## src/rtl/fetch_pkg.sv

```systemverilog
// Shared types and constants for the instruction fetch unit.
// Instructions are two bytes, hi byte first, on a 12-bit byte address space.
package fetch_pkg;

  typedef logic [7:0]  u8;
  typedef logic [11:0] u12;
  typedef logic [15:0] u16;

  typedef enum logic [1:0] {
    FETCH_HI = 2'd0,
    FETCH_LO = 2'd1,
    HOLD     = 2'd2,
    DRAIN    = 2'd3
  } fetch_state_t;

  localparam u12 PROGRAM_START = 12'h200;

  // Address arithmetic wraps modulo 4 KiB.
  function automatic u12 addr_add(input u12 base, input u12 offset);
    return base + offset;
  endfunction

endpackage

```

## src/rtl/fetch.sv

```systemverilog
// Two-byte instruction fetcher: reads hi then lo byte, holds the word for decode,
// and on redirect discards partial work, draining any read still in flight.
module fetch
  import fetch_pkg::*;
#(
  parameter u12 RESET_PC = PROGRAM_START
) (
  input  logic        clk,
  input  logic        rst,
  output logic        mem_req,
  output logic [11:0] mem_addr,
  input  logic [7:0]  mem_rdata,
  input  logic        mem_valid,
  output logic [15:0] instr,
  output logic        instr_valid,
  input  logic        instr_ready,
  output logic [11:0] pc,
  input  logic        redirect,
  input  logic [11:0] redirect_pc
);

  fetch_state_t state_q;
  u12           pc_q;
  u16           instr_q;
  logic         instr_valid_q;
  logic         mem_req_q;
  u12           mem_addr_q;

  // A response only counts while our own request is up; this also masks
  // late responses to a read that a reset aborted.
  logic rsp_ok;
  assign rsp_ok = mem_req_q & mem_valid;

  // NOTE: reset is asynchronous and active-low, so it sits in the sensitivity
  // list; all state updates use non-blocking assignments so every register
  // samples the pre-edge values of its neighbours.
  always_ff @(posedge clk or negedge rst) begin
    if (!rst) begin
      state_q       <= FETCH_HI;
      pc_q          <= RESET_PC;
      instr_q       <= '0;
      instr_valid_q <= 1'b0;
      mem_req_q     <= 1'b0;
      mem_addr_q    <= RESET_PC;
    end else if (redirect) begin
      pc_q          <= redirect_pc;
      instr_valid_q <= 1'b0;
      if (mem_req_q && !mem_valid) begin
        // A read is in flight: keep its address up until it completes.
        state_q <= DRAIN;
      end else begin
        state_q    <= FETCH_HI;
        mem_req_q  <= 1'b1;
        mem_addr_q <= redirect_pc;
      end
    end else begin
      unique case (state_q)
        FETCH_HI: begin
          // Raises the request on the first cycle out of reset.
          mem_req_q <= 1'b1;
          if (rsp_ok) begin
            instr_q[15:8] <= mem_rdata;
            mem_addr_q    <= addr_add(pc_q, 12'd1);
            state_q       <= FETCH_LO;
          end
        end
        FETCH_LO: begin
          if (rsp_ok) begin
            instr_q[7:0]  <= mem_rdata;
            mem_req_q     <= 1'b0;
            instr_valid_q <= 1'b1;
            state_q       <= HOLD;
          end
        end
        HOLD: begin
          if (instr_ready) begin
            pc_q          <= addr_add(pc_q, 12'd2);
            mem_addr_q    <= addr_add(pc_q, 12'd2);
            mem_req_q     <= 1'b1;
            instr_valid_q <= 1'b0;
            state_q       <= FETCH_HI;
          end
        end
        DRAIN: begin
          if (rsp_ok) begin
            mem_addr_q <= pc_q;
            state_q    <= FETCH_HI;
          end
        end
        default: state_q <= FETCH_HI;
      endcase
    end
  end

  assign mem_req     = mem_req_q;
  assign mem_addr    = mem_addr_q;
  assign instr       = instr_q;
  assign instr_valid = instr_valid_q;
  assign pc          = pc_q;

endmodule

```

## config.mk

```make
export PLATFORM = asap7
export DESIGN_NAME = fetch
export DESIGN_NICKNAME = d
export VERILOG_FILES = /design/src/rtl/fetch_pkg.sv /design/src/rtl/fetch.sv
export SDC_FILE = /design/constraint.sdc
export NUM_CORES = 1
export LEC_CHECK = 0
export BUFFER_PORTS_ARGS = -buffer_cell BUFx2_ASAP7_75t_R
export CORE_MARGIN = 1
export CORE_UTILIZATION = 50
export CORNER = BC
export DETAILED_ROUTE_END_ITERATION = 7
export PLACE_DENSITY = 0.78
export SYNTH_ARGS = -nofsm -noshare
export SYNTH_HDL_FRONTEND = slang
export SYNTH_SLANG_ARGS = --single-unit
```

## constraint.sdc

```tcl
# times in ps, capacitances in fF
create_clock -name clk -period 220 [get_ports clk]
set_clock_uncertainty 20 [all_clocks]
set_input_delay 0 -clock clk [delete_from_list [all_inputs] [get_ports clk]]
set_output_delay 0 -clock clk [all_outputs]
set_load 2 [all_outputs]
```

# After elaboration in Yosys (flattened, before gate mapping)
# Cells that the tools add are included.
# op_classes
n_addsub,2
multipliers,0
div,0
order_cmp,0
n_eq_ne,8
n_shift,0
mux,24
bitwise_logic,2
n_reduce_logical,15
# op_table
cell,n
12-bit two-way mux,7
12-bit one-hot mux with 3 select lines,1
12-bit by 1-bit adder with 12-bit output (second input constant),1
12-bit by 2-bit adder with 12-bit output (second input constant),1
2-bit two-way mux,6
3-bit inequality test (second input constant),4
3-bit AND reduction,3
2-bit one-hot mux with 4 select lines,1
4-bit AND reduction,2
4-bit nonzero test,2
1-bit two-way mux,7
5-bit AND reduction,1
2-bit equality test (second input constant),2
2-bit nonzero test,2
1-bit one-hot mux with 3 select lines,1
3-bit nonzero test,1
2-bit by 1-bit equality test with 1-bit output (second input constant),1
2-bit zero test,1
2-bit inequality test (second input constant),1
1-bit one-hot mux with 2 select lines,1
2-bit AND reduction,1
1-bit AND,1
1-bit logical AND,1
1-bit zero test,1
1-bit inverter,1
# totals
register_bits,44
latchBits,0
ramBits,0
romBits,0
out_inout_bits,42
mem_count,0

# Depth between registers and ports, before layout
# Gate-level depths: netlist of run 1.
# depth
ltp_word,4
ltp_mapped,8
ltp_nobuf,6

# Least setup slack after synthesis of run 1
# No wires, ideal clock.
# synth_path
path_kind,register -> register
start,register pc_q[4] (netlist: pc[4])
end,register mem_addr_q[11] (netlist: mem_addr[11])
setup_ps,15.2
t_arrival_ps,210.9
required_time_ps,184.8
slack_ps,-26.0
stages_incl_launch_ff,8
n_path_buf,1
synth_period_minus_slack_ps,246.0
cell_sequence,DFFASRHQNx1 > OR4x1 > BUFx6f > OR5x1 > AO21x1 > XNOR2x1 > OA211x2 > AOI21x1
# synth_via
elab_chain_cells,4
elab_cells_between_ends,6
cone_classes,2 x add/sub; 4 x mux
# synth_lines
element,line_no,source
"start, declared",fetch.sv:23,u12 pc_q;
"start signal, assigned",fetch.sv:46,pc_q <= redirect_pc;
"start signal, assigned",fetch.sv:77,"pc_q <= addr_add(pc_q, 12'd2);"
12-bit by 2-bit adder with 12-bit output / 12-bit by 1-bit adder with 12-bit output (equally long branches),fetch_pkg.sv:20,return base + offset;
12-bit two-way mux (on tied branches),"fetch.sv:76, fetch.sv:61",
12-bit one-hot mux with 3 select lines *,fetch.sv:57,unique case (state_q)
12-bit two-way mux *,fetch.sv:45,end else if (redirect) begin
"end signal, assigned",fetch.sv:54,mem_addr_q <= redirect_pc;
"end signal, assigned",fetch.sv:63,"mem_addr_q <= addr_add(pc_q, 12'd1);"
"end signal, assigned",fetch.sv:78,"mem_addr_q <= addr_add(pc_q, 12'd2);"
"end, declared",fetch.sv:27,u12 mem_addr_q;
# Mark *: on every way between the ends. The rest lies on a longest branch, timed or not. The select of a mux whose other input is x is not followed.
# A chain may end at the register's enable or synchronous reset.

# Worst setup path in the final report of run 1
# layout_path
start,register pc_q[1] (netlist: pc[1])
end,register mem_addr_q[10] (netlist: mem_addr[10])
# Same word-level chain as after synthesis.

==> metrics.yaml, run 1 <==
hpwl_um: 678
relSlewSlack_pct: 75.8
finalSetupViolCount: 2
wl_m3_um: 556
vias: 3944
drv_slew: 0
reg2reg_slack_ps: -3
dr_wl_m4_um: 123
ys_ff_latch: 44
rr_endpoint: "mem_addr[10]$_DFFE_PN0P_"
cts_buffers: 5
post_synth.cell_area_avg_um2: 0.133
cts_sinks: 44
required_ps: 228
netlist_instances: 303
peakVddDrop_v: 0.00712
grt_usage_pct: 10.5
synth_seq_area_share_pct: 41.4
core_area_um2: 77.0
path_max_fanout: 3
yosysTopAreaCellShare_pct: 41.4
drt-initial-drc-count: 70
hold_path.class: "in2async"
dr.pass1.iters: 3
p_int_uw: 886
rsz0062_at_grt: "yes"
cap_violations: 0
die_w_um: 11.0
nets: 583
area_growth_pct: 49.9
pin_count: 67
post_synth_and_or_nand_nor_area_fraction_pct: 17.9
pwr-share-seq_pct: 35.2
p_sw_uw: 549
die_y_um: 11.0
grt_pass1_vias: 3560
cts_tree: "built"
ys_types: 29
htreeDepth: 2
initial_core_util_pct: 52.3
violations: "negative hold slack, negative setup slack"
reg2reg_depth: 6
synth_comb_area_leader: "compound AO/OA/AOI/OAI gates"
clockBufferDepth: 2
final_core_util_pct: 78.3
fmax_ghz: 4.48
grt_max_degree: 24
post-route-worst-setup-slack_ps: -3.29
worst_slew_pin_slew_ps: 77.4
p_per_area_nw_per_um2: 23800
std_cell_rows: 32
drive_above_1_share_pct: 51.7
synthAdderAreaFrac_pct: 0
power.share.clock_pct: 10.6
antenna_left: 0
gp_congestion: 0.580
drc: 0
path_class: "reg2reg"
totalWireLength_um: 1080
grt_overflow: 0
clkLatencyLatePin_ps: 42
worst_setup_path_start_kind: "register"
yosys.area.top_type: "DFFASRHQNx1"
portBuffers: 66
hold_slack_ps: -0.379
crit_arrival_ps: 232
finalHoldViolCount: 3
reg2reg_from: "pc[1]$_DFFE_PN0P_"
synthTopCellsByArea: "DFFASRHQNx1 41%, AO21x1 7.4%, NAND2x1 5.2%"
cp-end-kind: "register"
dieArea_um2: 120
cts.clk_slew.worst_paths_ps: 32
switching_share_pct: 38.3
synthXorXnorAreaFrac_pct: 5.62
finalCritPeriodShare_pct: 101
leakagePower_uw: 0.0323
synth_compound_area_share_pct: 25.7
diodes: 0
vias_per_cell: 6.33
yosys_warnings: 1
drt-wirelength-per-cell_um: 1.73
cts-root-buf: "BUFx2"
grt_pass1_wl_um: 1660
period_needed_ps: 223
synth_area_um2: 40.2
p_comb_share_pct: 54.2
status: "complete, but fails checks"
wirelength_m2_um: 350
-- power by group through the flow --
stage,registers [uW],logic [uW],clock network [uW]
after global placement,515,675,0
after detailed placement,517,681,0
after CTS,507,738,152
after global routing,511,809,158
after floorplan,509,476,0
final,505,778,152
-- cell usage in the layout (no fill, tap or decap), types with 7 or more instances in the layout --
cell and instances:
AND2x2 7, AO32x1 7, INVx1 46, XNOR2x2 11, OA21x2 18, OA211x2 8
OR3x1 14, AO21x1 33, AND3x1 14, TIEHIx1 44, OAI21x1 10, BUFx2 187
AOI21x1 10, DFFASRHQNx1 44, OR2x2 8, NAND2x1 24, BUFx3 36
-- per-stage QoR --
stage	power (uW)	instances	setup slack, ps	area (um2)	setup TNS, ps
3_5_place_dp	1200	489	-0.797	50.1	-0.819
2_1_floorplan	985	346	-20.2	42.2	-28.0
4_1_cts	1400	602	-1.11	58.4	-1.11
5_1_grt	1480	623	-5.93	60.3	-13.5
3_3_place_gp	1190	489	3.44	50.1	0
6_report	1440	623	-3.29	60.3	-4.57
-- state kept, by name, summed over array words and instances, names as in the netlist --
name	count
instr	16
pc	12
mem_addr	12
mem_req	1
state_q	2
instr_valid	1
-- final cells by class --
class	count	area (um2)
Clock buffer	5	0.365
Clock inverter	3	0.262
Fill cell	334	16.7
Inverter	47	2.07
Multi-Input combinational cell	192	19.8
Sequential cell	44	16.7
Tap cell	64	1.87
Tie cell	44	1.92
Timing Repair Buffer	224	17.3
-- kinds of logic (layout without fill, tap and decap cells) --
logic type / count (synthesis) / after routing
AO/OA/AOI/OAI: 97 / 97
XOR/XNOR: 14 / 14
buffers and inverters: 66 / 279
flip-flops: 44 / 44
other: 1 / 44
AND/OR/NAND/NOR: 81 / 81
-- critical path, cell delays in order, from the launching register on --
cell	delay, ps
DFFASRHQNx1	51
OR4x1	36
OR2x2	23
OR4x1	25
OA21x2	18
XNOR2x2	20
AO221x1	17
-- routing by layer --
metal	track usage [%]	vias up	share of wire (%)
M1	-	1481	-
M6	0	0	0
M2	23.0	2072	32
M3	22.1	334	52
M5	3.16	0	4.3
M4	2.84	57	11
M7	0	-	0
-- synthesized netlist by cell type (all sizes together) --
cell,number
AOI211,2
DFFASRHQN,44
XOR2,2
AO21,34
INV,47
AND2,7
TIEHI,1
AOI21,10
BUF,19
OAI21,10
AOI22,1
NOR2,6
OAI22,1
OR4,6
AO221,2
OR3,15
OA21,18
XNOR2,12
OR5,1
AND3,14
NAND2,24
AO32,7
AO22,4
OR2,8
OA211,8
-- worst max path at each step --
stage	from	to	slack (ps)	cells after the start
2_1_floorplan	pc[4]$_DFFE_PN0P_	mem_addr[11]$_DFFE_PN0P_	-20	7
3_3_place_gp	pc[2]$_DFFE_PN0P_	pc[9]$_DFFE_PN1P_	3	7
4_1_cts	pc[2]$_DFFE_PN0P_	pc[9]$_DFFE_PN1P_	-1	7
6_report	pc[1]$_DFFE_PN0P_	mem_addr[10]$_DFFE_PN0P_	-3	6
5_1_grt	pc[1]$_DFFE_PN0P_	mem_addr[10]$_DFFE_PN0P_	-6	6
3_5_place_dp	pc[2]$_DFFE_PN0P_	pc[9]$_DFFE_PN1P_	-0.8	7
-- repair_timing --
| action | 4_1_cts | 5_1_grt |
|---|---|---|
| setup buffers | 2 | 8 |
| gates resized for setup | 0 | 6 |
| hold buffers | 103 | 13 |
| pin swaps | 0 | 10 |
| setup endpoints to repair | 5 | 13 |
| cloned | 0 | 0 |
| hold endpoints to repair | 88 | 13 |
Power figures use the tool's default switching activity.
==> run 2: changes to the inputs <==
--- a/config.mk
+++ b/config.mk
@@ -11,6 +11,7 @@
 export CORNER = BC
 export DETAILED_ROUTE_END_ITERATION = 7
 export PLACE_DENSITY = 0.78
+export RECOVER_POWER = 50
 export SYNTH_ARGS = -nofsm -noshare
 export SYNTH_HDL_FRONTEND = slang
 export SYNTH_SLANG_ARGS = --single-unit
==> run 2 against run 1 <==
The run still ends with negative hold slack, negative setup slack unresolved. Sequential power about the same. Critical path depth unchanged. Combinational power about the same. Critical endpoint unchanged. Critical path type unchanged. Register-to-register slack about the same. Power hardly changed. Count of clock-buffer cells in the layout unchanged. Worst hold slack barely moved. Setup slack is essentially flat. Utilization about the same. Non-clock buffer count is the same. Global-route usage stayed put.
==> metrics.yaml, run 2 (synthesis results as in run 1) <==
cap_violations: 0  # unchanged
post-route-worst-setup-slack_ps: -3.29  # +0.000100 ps
drc: 0  # unchanged
switching_share_pct: 38.3  # about the same
cts_buffers: 5  # unchanged
grt_pass1_wl_um: 1660  # unchanged
final_cell_mix: "189 x BUFx2, 46 x INVx1, 44 x DFFASRHQNx1, 44 x TIEHIx1, 34 x BUFx3"
grt_overflow: 0  # unchanged
path_max_fanout: 3  # unchanged
cp-end-kind: "register"
drive_above_1_share_pct: 51.7  # unchanged
std_cell_rows: 32  # unchanged
rsz0062_at_grt: "yes"
pin_count: 67  # unchanged
vias: 3943  # -0.025%
cts_tree: "built"
layout_commonest_cell: "BUFx2"
gp_congestion: 0.580  # unchanged
post-place-ws_ps: -0.797  # unchanged
cts_sinks: 44  # unchanged
area_growth_pct: 49.8  # about the same
drt-initial-drc-count: 70  # unchanged
die_y_um: 11.0  # unchanged
hold_path.class: "in2async"
p_comb_share_pct: 54.2  # about the same
grt_pass1_vias: 3560  # unchanged
grt_max_degree: 24  # unchanged
leakagePower_uw: 0.0323  # -0.14%
initial_core_util_pct: 52.3  # unchanged
portBuffers: 66  # unchanged
status: "complete, but fails checks"
rr_endpoint: "mem_addr[10]$_DFFE_PN0P_"
hold_slack_ps: -0.395  # -0.0158 ps
worst_slew_pin_slew_ps: 77.3  # -0.148 ps
p_int_uw: 886  # about the same
worst_setup_path_start_kind: "register"
pwr-share-seq_pct: 35.2  # about the same
finalCritPeriodShare_pct: 101  # about the same
required_ps: 228  # about the same
multiInputGateArea_um2: 19.8  # unchanged
violations: "negative hold slack, negative setup slack"
vias_per_cell: 6.33  # about the same
peakVddDrop_v: 0.00712  # about the same
grt_usage_pct: 10.5  # unchanged
numPlacedInstances: 489  # unchanged
dr.pass1.iters: 3  # unchanged
antenna_left: 0  # unchanged
wirelength_m2_um: 349  # -0.29%
path_class: "reg2reg"
largest_reg_flops: 16  # unchanged
core_area_um2: 77.0  # unchanged
final-seq-area_um2: 16.7  # unchanged
fmax_ghz: 4.48  # unchanged
clkLatencyLatePin_ps: 42  # about the same
finalHoldViolCount: 3  # unchanged
power.share.clock_pct: 10.6  # about the same
die_w_um: 11.0  # unchanged
dr_wl_m4_um: 124  # +0.81%
nets: 583  # unchanged
cts.clk_slew.worst_paths_ps: 32  # about the same
period_needed_ps: 223  # -0.000100 ps
relSlewSlack_pct: 75.9  # about the same
reg2reg_slack_ps: -3  # about the same
cts-root-buf: "BUFx2"
reg2reg_depth: 6  # unchanged
finalSetupViolCount: 2  # unchanged
drt-wirelength-per-cell_um: 1.73  # unchanged
totalWireLength_um: 1080  # unchanged
htreeDepth: 2  # unchanged
fill_cells: 336  # +0.60%
crit_arrival_ps: 232  # about the same
final_cells: 623  # unchanged
clockBufferDepth: 2  # unchanged
p_per_area_nw_per_um2: 23800  # about the same
wl_m3_um: 556  # unchanged
drv_slew: 0  # unchanged
hpwl_um: 678  # unchanged
final_core_util_pct: 78.3  # about the same
diodes: 0  # unchanged
dieArea_um2: 120  # unchanged
p_sw_uw: 550  # about the same
reg2reg_from: "pc[1]$_DFFE_PN0P_"
==> run 2: cell types whose count changed in the layout (fill, tap and decap cells not counted) <==
| cell | previous run | this run |
|---|---|---|
| BUFx3 | 36 | 34 |
| BUFx2 | 187 | 189 |
==> run 2: power groups by stage <==
stage                     combinational [uW]  clock [uW]  sequential (uW)
after global placement                   675           0              515
after CTS                                738         152              507
after floorplan                          476           0              509
final                                    778         152              505
after global routing                     809         158              511
after detailed placement                 681           0              517
==> run 2: cell type report <==
class                           instances  area share [%]
Sequential cell                        44            27.7
Clock inverter                          3           0.435
Tap cell                               64            3.10
Inverter                               47            3.43
Timing Repair Buffer                  224            28.6
Clock buffer                            5           0.605
Multi-Input combinational cell        192            32.9
Tie cell                               44            3.19
==> run 2: timing repair <==
item	in CTS	in global routing
pin swaps	0	10
gates cloned	0	0
endpoints found under the setup margin	5	13
hold buffers	103	13
setup buffers	2	8
gates resized for setup	0	6
hold endpoints to repair	88	13
==> run 2: how the worst max path moves through the flow <==
stage	start	end	slack (ps)	cells after the start
after floorplan	pc[4]$_DFFE_PN0P_	mem_addr[11]$_DFFE_PN0P_	-20	7
after global placement	pc[2]$_DFFE_PN0P_	pc[9]$_DFFE_PN1P_	3	7
after detailed placement	pc[2]$_DFFE_PN0P_	pc[9]$_DFFE_PN1P_	-0.8	7
after CTS	pc[2]$_DFFE_PN0P_	pc[9]$_DFFE_PN1P_	-1	7
after global routing	pc[1]$_DFFE_PN0P_	mem_addr[10]$_DFFE_PN0P_	-6	6
final	pc[1]$_DFFE_PN0P_	mem_addr[10]$_DFFE_PN0P_	-3	6
==> run 2: worst max-delay path, stage by stage, from the launching register on <==
cell         delay (ps)
DFFASRHQNx1          51
OR4x1                36
OR2x2                23
OR4x1                25
OA21x2               18
XNOR2x2              20
AO221x1              17
==> run 2: through the flow <==
step	power, uW	cell area, um2	setup TNS, ps
floorplan	985	42.2	-28.0
finish	1440	60.3	-4.57
detailed placement	1200	50.1	-0.819
global route	1480	60.3	-15.0
CTS	1400	58.4	-1.11
global placement	1190	50.1	0
==> run 2: routing by layer <==
| layer | share of wire [%] | GRT usage (%) | up-vias |
|---|---|---|---|
| M1 | - | - | 1481 |
| M2 | 32 | 23.0 | 2070 |
| M3 | 52 | 22.1 | 335 |
| M4 | 12 | 2.84 | 57 |
| M5 | 4.3 | 3.16 | 0 |
| M6 | 0 | 0 | 0 |
| M7 | 0 | 0 | - |
==> run 3: changes to the inputs <==
--- a/config.mk
+++ b/config.mk
@@ -12,6 +12,7 @@
 export DETAILED_ROUTE_END_ITERATION = 7
 export PLACE_DENSITY = 0.78
 export RECOVER_POWER = 50
+export SETUP_SLACK_MARGIN = 40.0
 export SYNTH_ARGS = -nofsm -noshare
 export SYNTH_HDL_FRONTEND = slang
 export SYNTH_SLANG_ARGS = --single-unit
==> run 3 against run 2 <==
The run ends with negative setup slack unresolved. Non-clock buffer count increased by 1. Routed wire length increased by 9.3%. Critical endpoint is now mem_addr[4]$_DFFE_PN0P_. Power increased by 4.8%. Via count increased by 2.6%. Setup slack got worse by 6.2 ps. Cell count increased by 0.48%. Combinational power increased by 5.7%. Utilization increased by 2.7 points. Clock power increased by 9.9%. Register-to-register slack got worse by 6 ps.
==> metrics.yaml, run 3 (synthesis results as in run 1) <==
antenna_left: 0  # unchanged
relSlewSlack_pct: 71.5  # -4.4 points
clockBufferDepth: 2  # unchanged
rsz0062_at_grt: "yes"
drc: 0  # unchanged
die_y_um: 11.0  # unchanged
cts_buffers: 5  # unchanged
multiInputGateArea_um2: 20.9  # +5.4%
drive_above_1_share_pct: 55.0  # +3.3 points
critPathBufInv: 3  # +3
grt_overflow: 0  # unchanged
dr_wl_m4_um: 142  # +15%
highest_layer: "M5"
final-seq-area_um2: 16.7  # unchanged
area_growth_pct: 54.9
totalWireLength_um: 1180  # +9.3%
portBuffers: 66  # unchanged
vias: 4044  # +2.6%
finalSetupViolCount: 5  # +3
grt_usage_pct: 11.4  # +0.91 points
wl_m3_um: 599  # +7.7%
fmax_ghz: 4.36  # -2.7%
hpwl_um: 675  # -0.40%
cap_violations: 0  # unchanged
dieArea_um2: 120  # unchanged
status: "complete, but fails checks"
peakVddDrop_v: 0.00630  # -12%
final_core_util_pct: 80.9  # +2.7 points
finalCritPeriodShare_pct: 104  # +2.8 points
crit_start: "pc[1]$_DFFE_PN0P_"
grt_max_degree: 27  # +13%
cts.clk_slew.worst_paths_ps: 33  # about the same
layout_commonest_cell: "BUFx2"
totalPowerFinal_uw: 1500  # +4.8%
diodes: 0  # unchanged
finalSetupTns_ps: -35.5  # -30.9 ps
fill_cells: 319  # -5.1%
gp_congestion: 0.551  # -4.9%
crit_slowest_cell: "DFFASRHQNx1"
core_area_um2: 77.0  # unchanged
worst_setup_path_start_kind: "register"
reg2reg_from: "pc[1]$_DFFE_PN0P_"
cts_tree: "built"
grt_pass1_vias: 3682  # +3.4%
hold_path.class: "in2reg"
final_cell_mix: "176 x BUFx2, 44 x DFFASRHQNx1, 44 x TIEHIx1"
grt_pass1_wl_um: 1800  # +8.2%
cp_common_cell: "BUFx3"
path_cells: "BUFx3 > BUFx3 > BUFx6f > OR3x1 > XNOR2x2 > AND3x1 > AOI211x1 > OR2x2 > OAI21x1"
initial_core_util_pct: 52.3  # unchanged
drt-wirelength-per-cell_um: 1.88  # +8.8%
post-route-worst-setup-slack_ps: -9.47  # -6.18 ps
cp-end-kind: "register"
leakagePower_uw: 0.0349  # +8.1%
p_per_area_nw_per_um2: 24100  # +1.3%
final_cells: 626  # +0.48%
required_ps: 229  # about the same
largest_reg_flops: 16  # unchanged
finalHoldViolCount: 0  # -3
numPlacedInstances: 487  # -0.41%
drt-initial-drc-count: 106  # +51%
drv_slew: 0  # unchanged
pin_count: 67  # unchanged
slowest_delay_ps: 52  # about the same
clkLatencyLatePin_ps: 42  # about the same
path_max_fanout: 4  # +1
die_w_um: 11.0  # unchanged
path_class: "reg2reg"
worst_slew_pin_slew_ps: 91.2  # +13.9 ps
nets: 586  # +0.51%
vias_per_cell: 6.46  # +2.1%
crit_arrival_ps: 238  # +6 ps
min_from: "redirect_pc[7]"
period_needed_ps: 229  # +6.18 ps
cts-root-buf: "BUFx2"
htreeDepth: 2  # unchanged
critPathTopFamily: "simple AND/OR/NAND/NOR gates"
std_cell_rows: 32  # unchanged
wirelength_m2_um: 391  # +12%
dr.pass1.iters: 4  # +1
cts_sinks: 44  # unchanged
violations: "negative setup slack"
==> run 3: cell count changes in the layout (fill, tap and decap cells not counted), sizes merged <==
cell  before  now
AO21      34   35
NOR2       6    7
INV       50   49
BUF      229  231
==> run 3: worst reg2reg max path: cells and delay by family (launching register included) <==
kind / cells / stage delay [ps]
AO/OA/AOI/OAI: 2 / 14
flip-flops: 1 / 52
buffers and inverters: 3 / 43
XOR/XNOR: 1 / 25
AND/OR/NAND/NOR: 3 / 63
==> run 3: final timing paths <==
| path | endpoint | slack, ps | cells past startpoint |
|---|---|---|---|
| max | mem_addr[4]$_DFFE_PN0P_ | -9 | 9 |
| min | pc[7]$_DFFE_PN0P_ | 1 | 7 |
| max reg2reg | mem_addr[4]$_DFFE_PN0P_ | -9 | 9 |
| min reg2reg | mem_addr[6]$_DFFE_PN0P_ | 20 | 1 |
| max in group asynchronous | instr[10]$_DFFE_PN0P_ | 106 | 7 |
| min in group asynchronous | pc[11]$_DFFE_PN0P_ | 3 | 6 |
==> run 3: area by class of cell <==
type | instances | share of cell area, %
multi-input cells | 194 | 33.6
repair buffers | 225 | 28.9
flip-flops and latches | 44 | 26.8
inverters | 47 | 3.49
tie cells | 44 | 3.09
well taps | 64 | 2.99
clock buffers | 6 | 0.866
clock inverters | 2 | 0.281
==> run 3: repair_timing <==
item	CTS	global route
endpoints found under the setup margin	40	42
setup buffers	15	8
hold buffers	103	2
pin swaps	23	17
cloned	3	0
gates resized for setup	17	17
endpoints found under the hold margin	88	3
==> run 3: per-stage QoR <==
| stage | hold slack [ps] | setup slack, ps | cell area (um2) |
|---|---|---|---|
| 2_1_floorplan | -45.8 | -20.0 | 42.9 |
| 3_3_place_gp | -4.32 | 2.01 | 50.4 |
| 5_1_grt | 0.134 | -14.3 | 62.3 |
| 3_5_place_dp | -4.24 | -0.146 | 50.4 |
| 6_report | 0.964 | -9.47 | 62.3 |
| 4_1_cts | -15.4 | -5.45 | 60.8 |
==> run 3: report_power, final <==
group / internal, uW / switching, uW
Sequential: 438 / 78.1
Combinational: 433 / 389
Clock: 58.5 / 108
==> run 3: routing by layer <==
metal | up-vias | global-route usage, %
M5 | 0 | 3.26
M1 | 1490 | -
M3 | 382 | 23.7
M4 | 59 | 2.15
M6 | 0 | 0
M2 | 2113 | 26.4
M7 | - | 0
